===== config.mk =====
export PLATFORM = asap7
export DESIGN_NAME = ahb_slave_interface
export DESIGN_NICKNAME = d
export VERILOG_FILES = /design/src/rtl/ahb_slave_interface.sv
export SDC_FILE = /design/constraint.sdc
export NUM_CORES = 1
export LEC_CHECK = 0
export ABC_AREA = 1
export BUFFER_PORTS_ARGS = -buffer_cell BUFx2_ASAP7_75t_R
export CAP_MARGIN = 10
export CORE_MARGIN = 1
export CORE_UTILIZATION = 35
export CORNER = TC
export CTS_BUF_LIST = BUFx4_ASAP7_75t_R BUFx8_ASAP7_75t_R
export DETAILED_ROUTE_END_ITERATION = 7
export SLEW_MARGIN = 20
export SYNTH_ARGS = -nofsm -noshare
export SYNTH_HDL_FRONTEND = slang
export SYNTH_SLANG_ARGS = --single-unit
export TNS_END_PERCENT = 20

===== constraint.sdc =====
# times in ps, capacitances in fF
create_clock -name hclk -period 330 [get_ports hclk]
set_input_delay 0 -clock hclk [delete_from_list [all_inputs] [get_ports hclk]]
set_output_delay 0 -clock hclk [all_outputs]
set_load 5 [all_outputs]

===== src/rtl/ahb_slave_interface.sv =====
// ahb_slave_interface
// AHB-side front end of the AHB-to-APB bridge. It qualifies AHB transfers
// into a single-cycle valid and decodes a one-hot select over three 64 MB
// slots starting at BASE_ADDR. It also provides free-running 1- and 2-cycle
// delayed copies of address, write data and direction, and keeps saturating
// read/write transfer counters.
// Optional feature macro: AHB_SLV_ERR_RESP_EN. When it is defined, a
// two-cycle AHB ERROR response is generated for active transfers to
// unmapped addresses. When it is undefined, hresp is tied to OKAY,
// err_hready is tied to 1, and unmapped accesses are ignored.
module ahb_slave_interface #(
   parameter int          CNT_W     = 16,
   parameter logic [31:0] BASE_ADDR = 32'h8000_0000
) (
   input  logic             hclk,
   input  logic             hreset,
   input  logic             hwrite,
   input  logic             hreadyin,
   input  logic [1:0]       htrans,
   input  logic [31:0]      haddr,
   input  logic [31:0]      hwdata,
   output logic             valid,
   output logic [2:0]       tempselx,
   output logic [31:0]      haddr1,
   output logic [31:0]      haddr2,
   output logic [31:0]      hwdata1,
   output logic [31:0]      hwdata2,
   output logic             hwritereg,
   output logic             hwritereg1,
   output logic [CNT_W-1:0] wr_count,
   output logic [CNT_W-1:0] rd_count,
   output logic [1:0]       hresp,
   output logic             err_hready
);

   // Size of the mapped window: three consecutive 64 MB slots.
   localparam logic [31:0] WINDOW_LAST = 32'h0BFF_FFFF;

   localparam logic [1:0] HTRANS_NONSEQ = 2'b10;
   localparam logic [1:0] HTRANS_SEQ    = 2'b11;

   logic [31:0]      haddr1_q, haddr2_q;
   logic [31:0]      hwdata1_q, hwdata2_q;
   logic             hwrite1_q, hwrite2_q;
   logic [CNT_W-1:0] wr_count_q, wr_count_d;
   logic [CNT_W-1:0] rd_count_q, rd_count_d;

   logic [31:0]      addr_offset;
   logic             in_range;
   logic             active;
   logic             err_idle;
   logic [2:0]       sel;

   // Offset into the window. The lower-bound compare keeps addresses
   // below BASE_ADDR from wrapping into the window.
   assign addr_offset = haddr - BASE_ADDR;
   assign in_range    = (haddr >= BASE_ADDR) && (addr_offset <= WINDOW_LAST);

   // Only NONSEQ and SEQ transfers with HREADY high carry a real access.
   assign active = hreadyin && ((htrans == HTRANS_NONSEQ) || (htrans == HTRANS_SEQ));

   // Slot decode from offset bits [27:26]. This decode is not gated by htrans.
   always_comb begin
      sel = 3'b000;
      if (in_range) begin
         case (addr_offset[27:26])
            2'd0:    sel = 3'b001;
            2'd1:    sel = 3'b010;
            2'd2:    sel = 3'b100;
            default: sel = 3'b000;
         endcase
      end
   end

   assign tempselx = sel;
   assign valid    = active && in_range && !hreset && err_idle;

`ifdef AHB_SLV_ERR_RESP_EN
   typedef enum logic [1:0] {
      ERR_IDLE = 2'd0,
      ERR_1    = 2'd1,
      ERR_2    = 2'd2
   } err_state_t;

   localparam logic [1:0] HRESP_OKAY  = 2'b00;
   localparam logic [1:0] HRESP_ERROR = 2'b01;

   err_state_t err_state_q, err_state_d;
   logic [1:0] hresp_d;
   logic       err_hready_d;

   // Error FSM state register.
   always_ff @(posedge hclk) begin
      if (hreset) begin
         err_state_q <= ERR_IDLE;
      end else begin
         err_state_q <= err_state_d;
      end
   end

   // Error FSM next state and response outputs. Unmapped accesses seen in
   // ERR_1 or ERR_2 do not restart the sequence. Outputs read OKAY/ready
   // while reset is held, even before the state register has been cleared.
   always_comb begin
      err_state_d  = err_state_q;
      hresp_d      = HRESP_OKAY;
      err_hready_d = 1'b1;
      case (err_state_q)
         ERR_IDLE: begin
            if (active && !in_range) begin
               err_state_d = ERR_1;
            end
         end
         ERR_1: begin
            hresp_d      = HRESP_ERROR;
            err_hready_d = 1'b0;
            err_state_d  = ERR_2;
         end
         ERR_2: begin
            hresp_d      = HRESP_ERROR;
            err_hready_d = 1'b1;
            err_state_d  = ERR_IDLE;
         end
         default: begin
            err_state_d = ERR_IDLE;
         end
      endcase
      if (hreset) begin
         hresp_d      = HRESP_OKAY;
         err_hready_d = 1'b1;
      end
   end

   assign err_idle   = (err_state_q == ERR_IDLE);
   assign hresp      = hresp_d;
   assign err_hready = err_hready_d;
`else
   // No error FSM: always OKAY, never stall, and unmapped accesses just
   // fail to raise valid.
   assign err_idle   = 1'b1;
   assign hresp      = 2'b00;
   assign err_hready = 1'b1;
`endif

   // Free-running two-stage pipeline of address, write data and direction.
   always_ff @(posedge hclk) begin
      if (hreset) begin
         haddr1_q  <= '0;
         haddr2_q  <= '0;
         hwdata1_q <= '0;
         hwdata2_q <= '0;
         hwrite1_q <= 1'b0;
         hwrite2_q <= 1'b0;
      end else begin
         haddr1_q  <= haddr;
         haddr2_q  <= haddr1_q;
         hwdata1_q <= hwdata;
         hwdata2_q <= hwdata1_q;
         hwrite1_q <= hwrite;
         hwrite2_q <= hwrite1_q;
      end
   end

   // Counter next state: bump one counter per valid transfer, and hold at all-ones.
   always_comb begin
      wr_count_d = wr_count_q;
      rd_count_d = rd_count_q;
      if (valid) begin
         if (hwrite) begin
            if (wr_count_q != {CNT_W{1'b1}}) begin
               wr_count_d = wr_count_q + 1'b1;
            end
         end else begin
            if (rd_count_q != {CNT_W{1'b1}}) begin
               rd_count_d = rd_count_q + 1'b1;
            end
         end
      end
   end

   // Counter registers.
   always_ff @(posedge hclk) begin
      if (hreset) begin
         wr_count_q <= '0;
         rd_count_q <= '0;
      end else begin
         wr_count_q <= wr_count_d;
         rd_count_q <= rd_count_d;
      end
   end

   assign haddr1     = haddr1_q;
   assign haddr2     = haddr2_q;
   assign hwdata1    = hwdata1_q;
   assign hwdata2    = hwdata2_q;
   assign hwritereg  = hwrite1_q;
   assign hwritereg1 = hwrite2_q;
   assign wr_count   = wr_count_q;
   assign rd_count   = rd_count_q;

endmodule


## Word level (Yosys, flattened, before mapping)

Index checks and enable logic that the tools add are counted.

| storage, ports and cells | value |
|---|---|
| flip-flop bits (word level) | 162 |
| word-level logic and storage cells | 31 |

| operators by class | value |
|---|---|
| $add $sub $neg | 3 |
| $lt $le $gt $ge | 2 |
| eq/ne operators | 6 |
| multiplexer cells | 2 |
| bitwise logic cells | 1 |
| reduce and logical (&&, ||, !) cells | 9 |

Operators with widths:

| cell | number |
|---|---|
| $add A16 B1 Y16 const B | 2 |
| $ge A32 B32 Y1 const B | 1 |
| $le A32 B28 Y1 const B | 1 |
| $ne A16 B16 Y1 const B | 2 |
| $sub A32 B32 Y32 const B | 1 |
| $pmux W3 S3 | 1 |
| $eq A2 B2 Y1 const B | 3 |
| $reduce_and A3 Y1 | 2 |
| $logic_and A1 B1 Y1 | 4 |
| $mux W3 | 1 |
| $eq A2 B1 Y1 const B | 1 |
| $logic_not A2 Y1 | 1 |
| $logic_not A1 Y1 | 1 |
| $logic_or A1 B1 Y1 | 1 |
| $not A1 Y1 | 1 |

## Depth between registers and ports, before layout

Gate-level depths: netlist of run 1.

| depth | value |
|---|---|
| depth in word-level cells | 6 |
| gate-level depth with buffers | 10 |

## Least setup slack after synthesis of run 1

OpenSTA, ideal clock, no wires.

| path | value |
|---|---|
| kind | register to register |
| start | register wr_count_q[1] (netlist: wr_count[1]) |
| end | register wr_count_q[8] (netlist: wr_count[8]) |
| setup time | 20.9 ps |
| arrival | 265.0 ps |
| required time | 309.1 ps |
| slack | 44.1 ps |
| stages on the path, launching flop included | 10 |
| period minus slack after synthesis | 285.9 ps |
| cells stage by stage | DFFHQNx1 -> NOR2x2 -> NAND2x2 -> NOR2x2 -> NAND3x2 -> OAI21x1 -> NOR2x2 -> BUFx12f -> NAND2x1 -> AOI21x1 |

| on the way | value |
|---|---|
| longest elaborated chain between the ends | 2 |
| elaborated cells on any way between the ends | 3 |
| classes of those cells | add/sub (1); eq/ne (1); reduce/logical (1) |

RTL lines:

| element | line | source |
|---|---|---|
| start, declared | 45 | `logic [CNT_W-1:0] wr_count_q, wr_count_d;` |
| start signal, assigned | 187 | `wr_count_q <= wr_count_d;` |
| branches (longest 2 deep; another with $add A16 B1 Y16) | n/a |  |

Parallel ways; which one is timed is not known.
A chain may end at the register's enable or synchronous reset.

## Worst setup path in the final report of run 1

| path | value |
|---|---|
| start | register wr_count_q[0] (netlist: wr_count[0]) |
| end | register wr_count_q[15] (netlist: wr_count[15]) |

The elaborated chain is that of the path after synthesis.

==> summary.md, run 1 <==
| Metric | Value |
|---|---|
| Tot Pwr | `1.28 mW` |
| Post-synthesis compound-gate area fraction | `7.45%` |
| Setup violators final | `0` |
| Wire length of the first global-routing pass | `3.12 mm` |
| Xor and xnor area share after synthesis | `2.16%` |
| Clk sink count | `162` |
| Routed wire length | `2.08 mm` |
| Outcome | `finished, violations left` |
| Largest net degree at the start of global routing | `89` |
| DRT iter0 DRCs | `68` |
| F_max | `3350 MHz` |
| Top cells by instance count after synthesis | `169 x INVx1, 162 x DFFHQNx1, 99 x NOR2x1, 72 x AND2x2, 27 x AOI21x1` |
| Total grt overflow | `0` |
| Fill count | `1240` |
| DR pass1 iterations | `4` |
| Remaining DRCs | `0` |
| RSZ-0062 raised after global routing | `no` |
| Insertion delay to the later sink of the worst-skew pair | `81 ps` |
| # Max-Cap Violations | `0` |
| CTS buffer count | `17` |
| Initial core utilization | `35.8%` |
| Leak pwr | `119 nW` |
| Post-synthesis simple-gate area fraction | `26.2%` |
| Crit path max fanout | `14` |
| Die width | `18.0 um` |
| Clock skew | `6.46 ps` |
| Failing checks | `negative hold slack` |
| Area delta synth->final | `49.9%` |
| IO Pins | `239` |
| CP Capture Type | `register` |
| Final HPWL DP | `1.36 mm` |
| CTS Hold Buffers Added | `209` |
| Largest family of logic cells by synthesized area | `simple AND/OR/NAND/NOR gates` |
| Most area-consuming cells after synthesis | `DFFHQNx1 53%, NOR2x1 9.7%, INVx1 8.3%` |
| Total Neg Setup Slack | `0 ps` |
| Fin nets | `1249` |
| Reg2reg start | `wr_count[0]` |
| Synth area leader | `DFFHQNx1` |
| Resized cells post-CTS | `0` |
| Via density | `5.28` |
| Ratio of cells with drive above 1 in the final layout | `55.5%` |
| WL per Instance | `1.59 um` |
| Setup bufs post-CTS | `0` |
| Synth Register Bits | `162` |
| Top FF cell, synth | `DFFHQNx1` |
| Period utilization | `90.3%` |
| CP startpoint | `wr_count[0]` |
| Synth unique cells | `30` |
| Antenna Nets Post-Route | `0` |
| Mapped Area | `89.3 um2` |
| CP Class | `reg -> reg` |
| Port Buffers | `234` |
| Tmin final | `298 ps` |
| Min-delay src | `hreset` |
| Routability cong. | `0.521` |
| Power per cell area | `9530 nW/um2` |
| HP Class | `in -> reg` |
| Vias in the first global route | `6585` |
| Pins Over Slew Limit | `0` |
| Critical Path RT | `391 ps` |
| Synth async-reset ratio | `0%` |
| CTS root buf | `BUFx4` |
| Synth Warn # | `1` |
| Peak VDD IR | `3.79 mV` |
| CTS tree | `done` |
| Total Die Area | `323 um2` |
| Crit path launch type | `register` |
| Clock transition at the registers of the reported paths | `22 ps` |
| DRT M2 WL | `752 um` |
| Most common cell in the netlist | `INVx1` |
| Core Area | `249 um2` |
| Actual slew at the worst max-slew pin | `261 ps` |
| M4 Routed Length | `156 um` |
| Slew Limit Headroom | `18.4%` |
| Critical path arrival | `359 ps` |
| Via count | `6902` |
| Die Ht | `18.0 um` |
| Final hold slack | `-2.41 ps` |
| Post-Syn Instances | `675` |
| H-Tree Depth | `4` |
| Total global-route track usage | `7.55%` |
| Seq/Total Area, Yosys | `52.9%` |
| DR WL M3 | `1.06 mm` |
| Syn avg cell area | `0.132 um2` |
| Diodes inserted | `0` |
| Top-area cell type share of the netlist area | `52.9%` |
| Final Hold Viols | `4` |
| Num rows | `58` |
| CTS Buffer Depth | `2` |
| Adder-cell share of the synthesized area | `0%` |
==> final cells by class <==
cell class | count | area (um2) | area share [%]
clock buffers | 18 | 3.08 | 2.30
well taps | 116 | 3.38 | 2.53
repair buffers | 509 | 37.3 | 27.9
tie cells | 3 | 0.131 | 0.0980
clock inverters | 14 | 2.86 | 2.14
inverters | 177 | 7.87 | 5.88
flip-flops and latches | 162 | 47.2 | 35.3
multi-input cells | 309 | 31.9 | 23.9
==> logic make-up (layout without fill, tap and decap cells) <==
group	Yosys count	after routing
xor+xnor	12	12
other cells	2	3
simple gates	239	239
compound gates	58	58
flops	162	162
buf+inv	202	718
==> routing by layer <==
metal	up-vias	global-route usage, %
M7	-	0
M6	0	0
M5	2	3.18
M4	160	2.58
M3	364	16.0
M2	3459	15.0
M1	2917	-
==> flip-flops by register name, summed over array words and instances (netlist names) <==
name / flops
rd_count: 16
hwritereg: 1
haddr2: 32
hwdata1: 32
wr_count: 16
haddr1: 32
hwritereg1: 1
hwdata2: 32
==> power breakdown <==
part / total (mW) / internal (mW) / leakage [nW] / switching [mW]
sequential: 0.606 / 0.594 / 36.4 / 0.0114
combinational: 0.185 / 0.0898 / 76.2 / 0.0950
clock: 0.485 / 0.215 / 6.70 / 0.271
==> worst max-delay path: stages, from the launching register on <==
cell      delay [ps]
DFFHQNx1          69
NOR2x2            27
NAND2x2           24
NOR2x2            23
NAND3x2           21
OAI21x1           19
BUFx3             40
NOR3x1            26
INVx1             15
AOI21x1           13
==> layout by cell type (no fill, tap or decap), drive strengths merged <==
cell	n
AND2	73
CKINVDC	5
AND3	11
INV	186
AOI211	1
NOR2	106
OR3	1
TIELO	2
OAI21	22
BUF	527
DFFHQN	162
TIEHI	1
OA21	4
NAND3	6
AO21	4
NOR3	3
NAND2	37
AND4	2
XOR2	11
AOI21	27
XNOR2	1
==> per-stage QoR <==
step,util [%],setup WS [ps],cells,instance area [um2]
3_5_place_dp,43.4,36.0,1007,108
6_report,53.6,31.9,1308,134
5_1_grt,53.6,17.8,1308,134
3_3_place_gp,43.4,38.7,1007,108
4_1_cts,51.9,34.2,1248,129
2_1_floorplan,-,44.1,676,89.3
==> final timing paths <==
path	to	slack, ps	cells after the start
worst min register to register	hwdata2[20]	47	1
worst max-delay path	wr_count[15]	32	9
worst max register to register	wr_count[15]	32	9
worst min-delay path	hwdata2[31]	-2	3
(Power assumes the default switching activity.)
==> run 2: changes to the inputs <==
Settings changed: CTS_BUF_LIST BUFx4_ASAP7_75t_R BUFx8_ASAP7_75t_R to BUFx8_ASAP7_75t_R.
==> run 2 against run 1 <==
Compared with the run above:
- the flow now finishes without violations
- global-route usage is 0.068 points lower
- utilization is 2.0 points lower
- clock skew is 0.66 ps lower
- largest power group unchanged
- first-iteration DRC count is 10% higher
- register-to-register slack hardly changed
- total power is 0.78% lower
- combinational power is 8% lower
==> summary.md, run 2 (same netlist as run 1, synthesis figures left out) <==
| Metric | Value |
|---|---|
| Outcome | `finished clean` |
| Clk sink count | `162` |
| Min-delay src | `hwrite` |
| Ratio of cells with drive above 1 in the final layout | `52.8%` |
| M4 Routed Length | `152 um` |
| R2R Path End | `wr_count[15]` |
| Insertion delay to the later sink of the worst-skew pair | `65 ps` |
| Num rows | `58` |
| Wire length of the first global-routing pass | `3.09 mm` |
| Crit path max fanout | `14` |
| # Max-Cap Violations | `0` |
| DRT iter0 DRCs | `75` |
| Total global-route track usage | `7.48%` |
| DR pass1 iterations | `2` |
| CTS Hold Buffers Added | `193` |
| Port Buffers | `234` |
| Die width | `18.0 um` |
| CTS tree | `done` |
| WL per Instance | `1.59 um` |
| DR WL M3 | `950 um` |
| Setup bufs post-CTS | `0` |
| Most common cell after layout, fill and taps aside | `BUFx2` |
| Via density | `5.24` |
| Routed wire length | `1.96 mm` |
| Vias in the first global route | `6498` |
| Final Hold Viols | `0` |
| Crit path launch type | `register` |
| Diodes inserted | `0` |
| Antenna Nets Post-Route | `0` |
| Clock skew | `5.80 ps` |
| Final non-filler cell total | `1238` |
| Core Area | `249 um2` |
| Fin nets | `1179` |
| Clock transition at the registers of the reported paths | `22 ps` |
| Critical Path RT | `375 ps` |
| Critical path arrival | `342 ps` |
| R2r setup slk | `33 ps` |
| Placed cell count | `1007` |
| Peak VDD IR | `3.76 mV` |
| Leak pwr | `115 nW` |
| Worst hold endpoint | `wr_count[13]` |
| Total grt overflow | `0` |
| Commonest cells after routing, fill and taps aside | `432 x BUFx2, 169 x INVx1, 162 x DFFHQNx1` |
| IO Pins | `239` |
| Resized cells post-CTS | `0` |
| Total Die Area | `323 um2` |
| Area delta synth->final | `44.3%` |
| CTS buffer count | `17` |
| Final HPWL DP | `1.36 mm` |
| Tmin final | `297 ps` |
| Hold Path Depth | `6` |
| Pins Over Slew Limit | `0` |
| Final setup margin | `33.0 ps` |
| Routability cong. | `0.521` |
| Period utilization | `90.0%` |
| RSZ-0062 raised after global routing | `no` |
| Via count | `6481` |
| Die Ht | `18.0 um` |
| Actual slew at the worst max-slew pin | `262 ps` |
| Reg2reg start | `wr_count[0]` |
| CP Capture Type | `register` |
| H-Tree Depth | `4` |
| DP Worst Slack | `36.0 ps` |
| CP Class | `reg -> reg` |
| Largest net degree at the start of global routing | `89` |
| Worst reg2reg path depth | `9` |
| Total Neg Setup Slack | `0 ps` |
| Power per cell area | `9830 nW/um2` |
| F_max | `3370 MHz` |
| CTS root buf | `BUFx8` |
| Setup violators final | `0` |
| DRT M2 WL | `724 um` |
| Initial core utilization | `35.8%` |
| Remaining DRCs | `0` |
| CTS Buffer Depth | `2` |
| HP Class | `in -> reg` |
| Slew Limit Headroom | `18.2%` |
[run 2: cell types whose count changed in the layout (fill, tap and decap cells not counted)]
cell,change
BUFx2,-70
BUFx4,-1
BUFx8,+1
[run 2: stage by stage]
| stage | util [%] | total power [mW] | area, um2 | hold WS, ps |
|---|---|---|---|---|
| after global placement | 43.4 | 0.758 | 108 | 23.8 |
| final | 51.6 | 1.27 | 129 | 1.77 |
| after global routing | 51.6 | 1.30 | 129 | 0.0280 |
| after floorplan | - | 0.714 | 89.3 | 3.56 |
| after CTS | 51.5 | 1.27 | 128 | 0.107 |
| after detailed placement | 43.4 | 0.758 | 108 | 24.0 |
[run 2: worst max path at each step]
stage / depth (start not counted) / end / startpoint
6_report: 9 / wr_count[15] / wr_count[0]
5_1_grt: 9 / wr_count[15] / wr_count[0]
3_5_place_dp: 8 / rd_count[14] / rd_count[1]
3_3_place_gp: 8 / rd_count[0] / rd_count[1]
4_1_cts: 9 / wr_count[15] / wr_count[0]
2_1_floorplan: 9 / wr_count[8] / wr_count[1]
[run 2: power by group]
group          total [mW]  leakage [nW]  internal (mW)  switching, mW
Sequential          0.606          36.4          0.595         0.0112
Clock               0.490          6.82          0.221          0.269
Combinational       0.170          71.4         0.0792         0.0903
Total                1.27           115          0.895          0.371
[run 2: final cells by class]
| class | count | area, um2 |
|---|---|---|
| clock inverters | 14 | 2.86 |
| tie cells | 3 | 0.131 |
| fillers | 1293 | 121 |
| multi-input cells | 309 | 31.9 |
| repair buffers | 439 | 32.2 |
| clock buffers | 18 | 3.15 |
| flip-flops and latches | 162 | 47.2 |
| inverters | 177 | 7.87 |
| well taps | 116 | 3.38 |
[run 2: critical path: stages, from the launching register on]
cell and delay [ps]:
DFFHQNx1 69, NOR2x2 27, NAND2x2 24, NOR2x2 23, NAND3x2 21, OAI21x1 19
BUFx3 40, NOR3x1 25, INVx1 14, AOI21x1 12
[run 2: layer usage]
layer / vias to the layer above / share of wire (%) / GRT usage (%)
M4: 160 / 7.7 / 2.61
M2: 3209 / 37 / 15.1
M1: 2777 / - / -
M7: - / 0 / 0
M3: 333 / 48 / 15.6
M6: 0 / 0 / 0
M5: 2 / 6.9 / 3.22
==> run 3: changes to the inputs <==
Clock period 330 ps to 310 ps, I/O delays scaled along.
==> run 3 against run 2 <==
Compared with the run above:
- sequential power rose by 6.4%
- flip-flop and latch count unchanged
- hold slack gained 1.7 ps
- worst setup slack lost 7.3 ps
- total power up 4.5%
- via count down 0.26%
- register-to-register slack lost 7 ps
- clock-buffer cell count is 1 lower
- wire length fell by 0.92%
- utilization is essentially flat
- sequential share of layout area barely moved
- clock power rose by 2%
- critical path type unchanged
==> summary.md, run 3 (same netlist as run 1, synthesis figures left out) <==
| Metric | Value |
|---|---|
| Outcome | `finished clean` |
| Power per cell area | `10300 nW/um2` |
| Tmin final | `284 ps` |
| IO Pins | `239` |
| Final hold slack | `3.42 ps` |
| Most common cell after layout, fill and taps aside | `BUFx2` |
| Clock share of power | `37.6%` |
| Total global-route track usage | `7.41%` |
| DR pass1 iterations | `3` |
| Fin nets | `1178` |
| Seq pwr share | `48.7%` |
| Commonest cells after routing, fill and taps aside | `430 x BUFx2, 170 x INVx1, 162 x DFFHQNx1` |
| Design area | `129 um2` |
| Period utilization | `91.7%` |
| Insertion delay to the later sink of the worst-skew pair | `65 ps` |
| DR WL M3 | `952 um` |
| Die Ht | `18.0 um` |
| FF+latch area | `47.2 um2` |
| Routability cong. | `0.520` |
| Total grt overflow | `0` |
| Port Buffers | `234` |
| CTS root buf | `BUFx8` |
| CTS Buffer Depth | `2` |
| Diodes inserted | `0` |
| R2R Path End | `rd_count[0]` |
| Clk sink count | `162` |
| HP Class | `in -> reg` |
| Hold Path Depth | `5` |
| Initial core utilization | `35.8%` |
| Clock skew | `5.84 ps` |
| DRT M2 WL | `701 um` |
| Vias in the first global route | `6497` |
| Core Area | `249 um2` |
| Critical path arrival | `335 ps` |
| CTS buffer count | `17` |
| Wire length of the first global-routing pass | `3.07 mm` |
| F_max | `3520 MHz` |
| CP Class | `reg -> reg` |
| CP Capture Type | `register` |
| Comb power frac | `13.6%` |
| R2r setup slk | `26 ps` |
| M4 Routed Length | `171 um` |
| Switching part of the total power | `29.0%` |
| DRT iter0 DRCs | `96` |
| Multi-input logic area | `31.9 um2` |
| Via count | `6464` |
| Fill count | `1334` |
| # Max-Cap Violations | `0` |
| Critical Path RT | `360 ps` |
| H-Tree Depth | `4` |
| Leak pwr | `114 nW` |
| P_int | `0.939 mW` |
| CP startpoint | `rd_count[0]` |
| Largest net degree at the start of global routing | `89` |
| Antenna Nets Post-Route | `0` |
| Pins Over Slew Limit | `0` |
| Actual slew at the worst max-slew pin | `202 ps` |
| Total Neg Setup Slack | `0 ps` |
| Via density | `5.23` |
| Setup violators final | `0` |
| Reg2reg start | `rd_count[0]` |
| Routed wire length | `1.95 mm` |
| RSZ-0062 raised after global routing | `no` |
| Area delta synth->final | `44.3%` |
| Ratio of cells with drive above 1 in the final layout | `52.6%` |
| Crit path max fanout | `11` |
| Remaining DRCs | `0` |
| Peak VDD IR | `4.42 mV` |
| Final HPWL DP | `1.36 mm` |
| CTS tree | `done` |
| Total Die Area | `323 um2` |
| Crit path launch type | `register` |
| Final Hold Viols | `0` |
| Num rows | `58` |
| Worst reg2reg path depth | `8` |
| Area after DPL | `108 um2` |
| Slew Limit Headroom | `36.9%` |
| Die width | `18.0 um` |
| Switching power | `0.384 mW` |
| WL per Instance | `1.57 um` |
| Crit path capture | `rd_count[0]` |
| Resized cells post-CTS | `0` |
| Clock transition at the registers of the reported paths | `22 ps` |
run 3: power by group through the flow:
| stage | combinational, mW | clock [mW] | sequential (mW) |
|---|---|---|---|
| floorplan | 0.0924 | 0 | 0.667 |
| global placement | 0.139 | 0 | 0.668 |
| detailed placement | 0.139 | 0 | 0.668 |
| CTS | 0.180 | 0.508 | 0.645 |
| global route | 0.188 | 0.525 | 0.645 |
| finish | 0.180 | 0.498 | 0.645 |
run 3: layer usage:
layer  vias to the layer above  GRT usage [%]  share of wire [%]
M2                        3219           14.7                 36
M1                        2775              -                  -
M3                         319           15.6                 49
M7                           -              0                  0
M5                           0           2.78                6.2
M4                         151           3.06                8.8
M6                           0              0                  0
run 3: how the worst min path moves through the flow:
stage / start / end / slack (ps)
after floorplan: haddr[31] / haddr1[31] / 4
after global placement: haddr[19] / haddr1[19] / 24
after detailed placement: haddr[16] / haddr1[16] / 24
after CTS: hwdata[18] / hwdata1[18] / 0.09
after global routing: hwdata[22] / hwdata1[22] / 0.1
final: haddr[15] / haddr1[15] / 3
run 3: cell type report:
cell class / count / area share (%)
clock inverter: 15 / 2.44
timing repair buffer: 438 / 25.0
multi-input combinational: 309 / 24.8
tie: 3 / 0.102
sequential: 162 / 36.7
tap: 116 / 2.63
inverter: 177 / 6.11
clock buffer: 17 / 2.31
run 3: stage by stage:
step / worst slack [ps] / power (mW) / utilization [%] / cells
2_1_floorplan: 24.1 / 0.760 / - / 676
3_3_place_gp: 24.8 / 0.807 / 43.4 / 1008
3_5_place_dp: 22.4 / 0.807 / 43.4 / 1008
4_1_cts: 22.8 / 1.33 / 51.6 / 1235
5_1_grt: 11.9 / 1.36 / 51.7 / 1237
6_report: 25.7 / 1.32 / 51.7 / 1237
run 3: critical path, cell delays in order, from the launching register on:
cell and delay [ps]:
DFFHQNx1 67, NOR2x2 29, NAND3x2 27, NOR2x2 26, NAND3x2 30, NAND2x2 14, BUFx3 32, XOR2x2 34
NOR2x1 9
run 3: timing repair:
| action | CTS | global route |
|---|---|---|
| endpoints found under the setup margin | 0 | 0 |
| hold endpoints to repair | 78 | 2 |
| setup buffers | 0 | 0 |
| hold buffers | 195 | 2 |
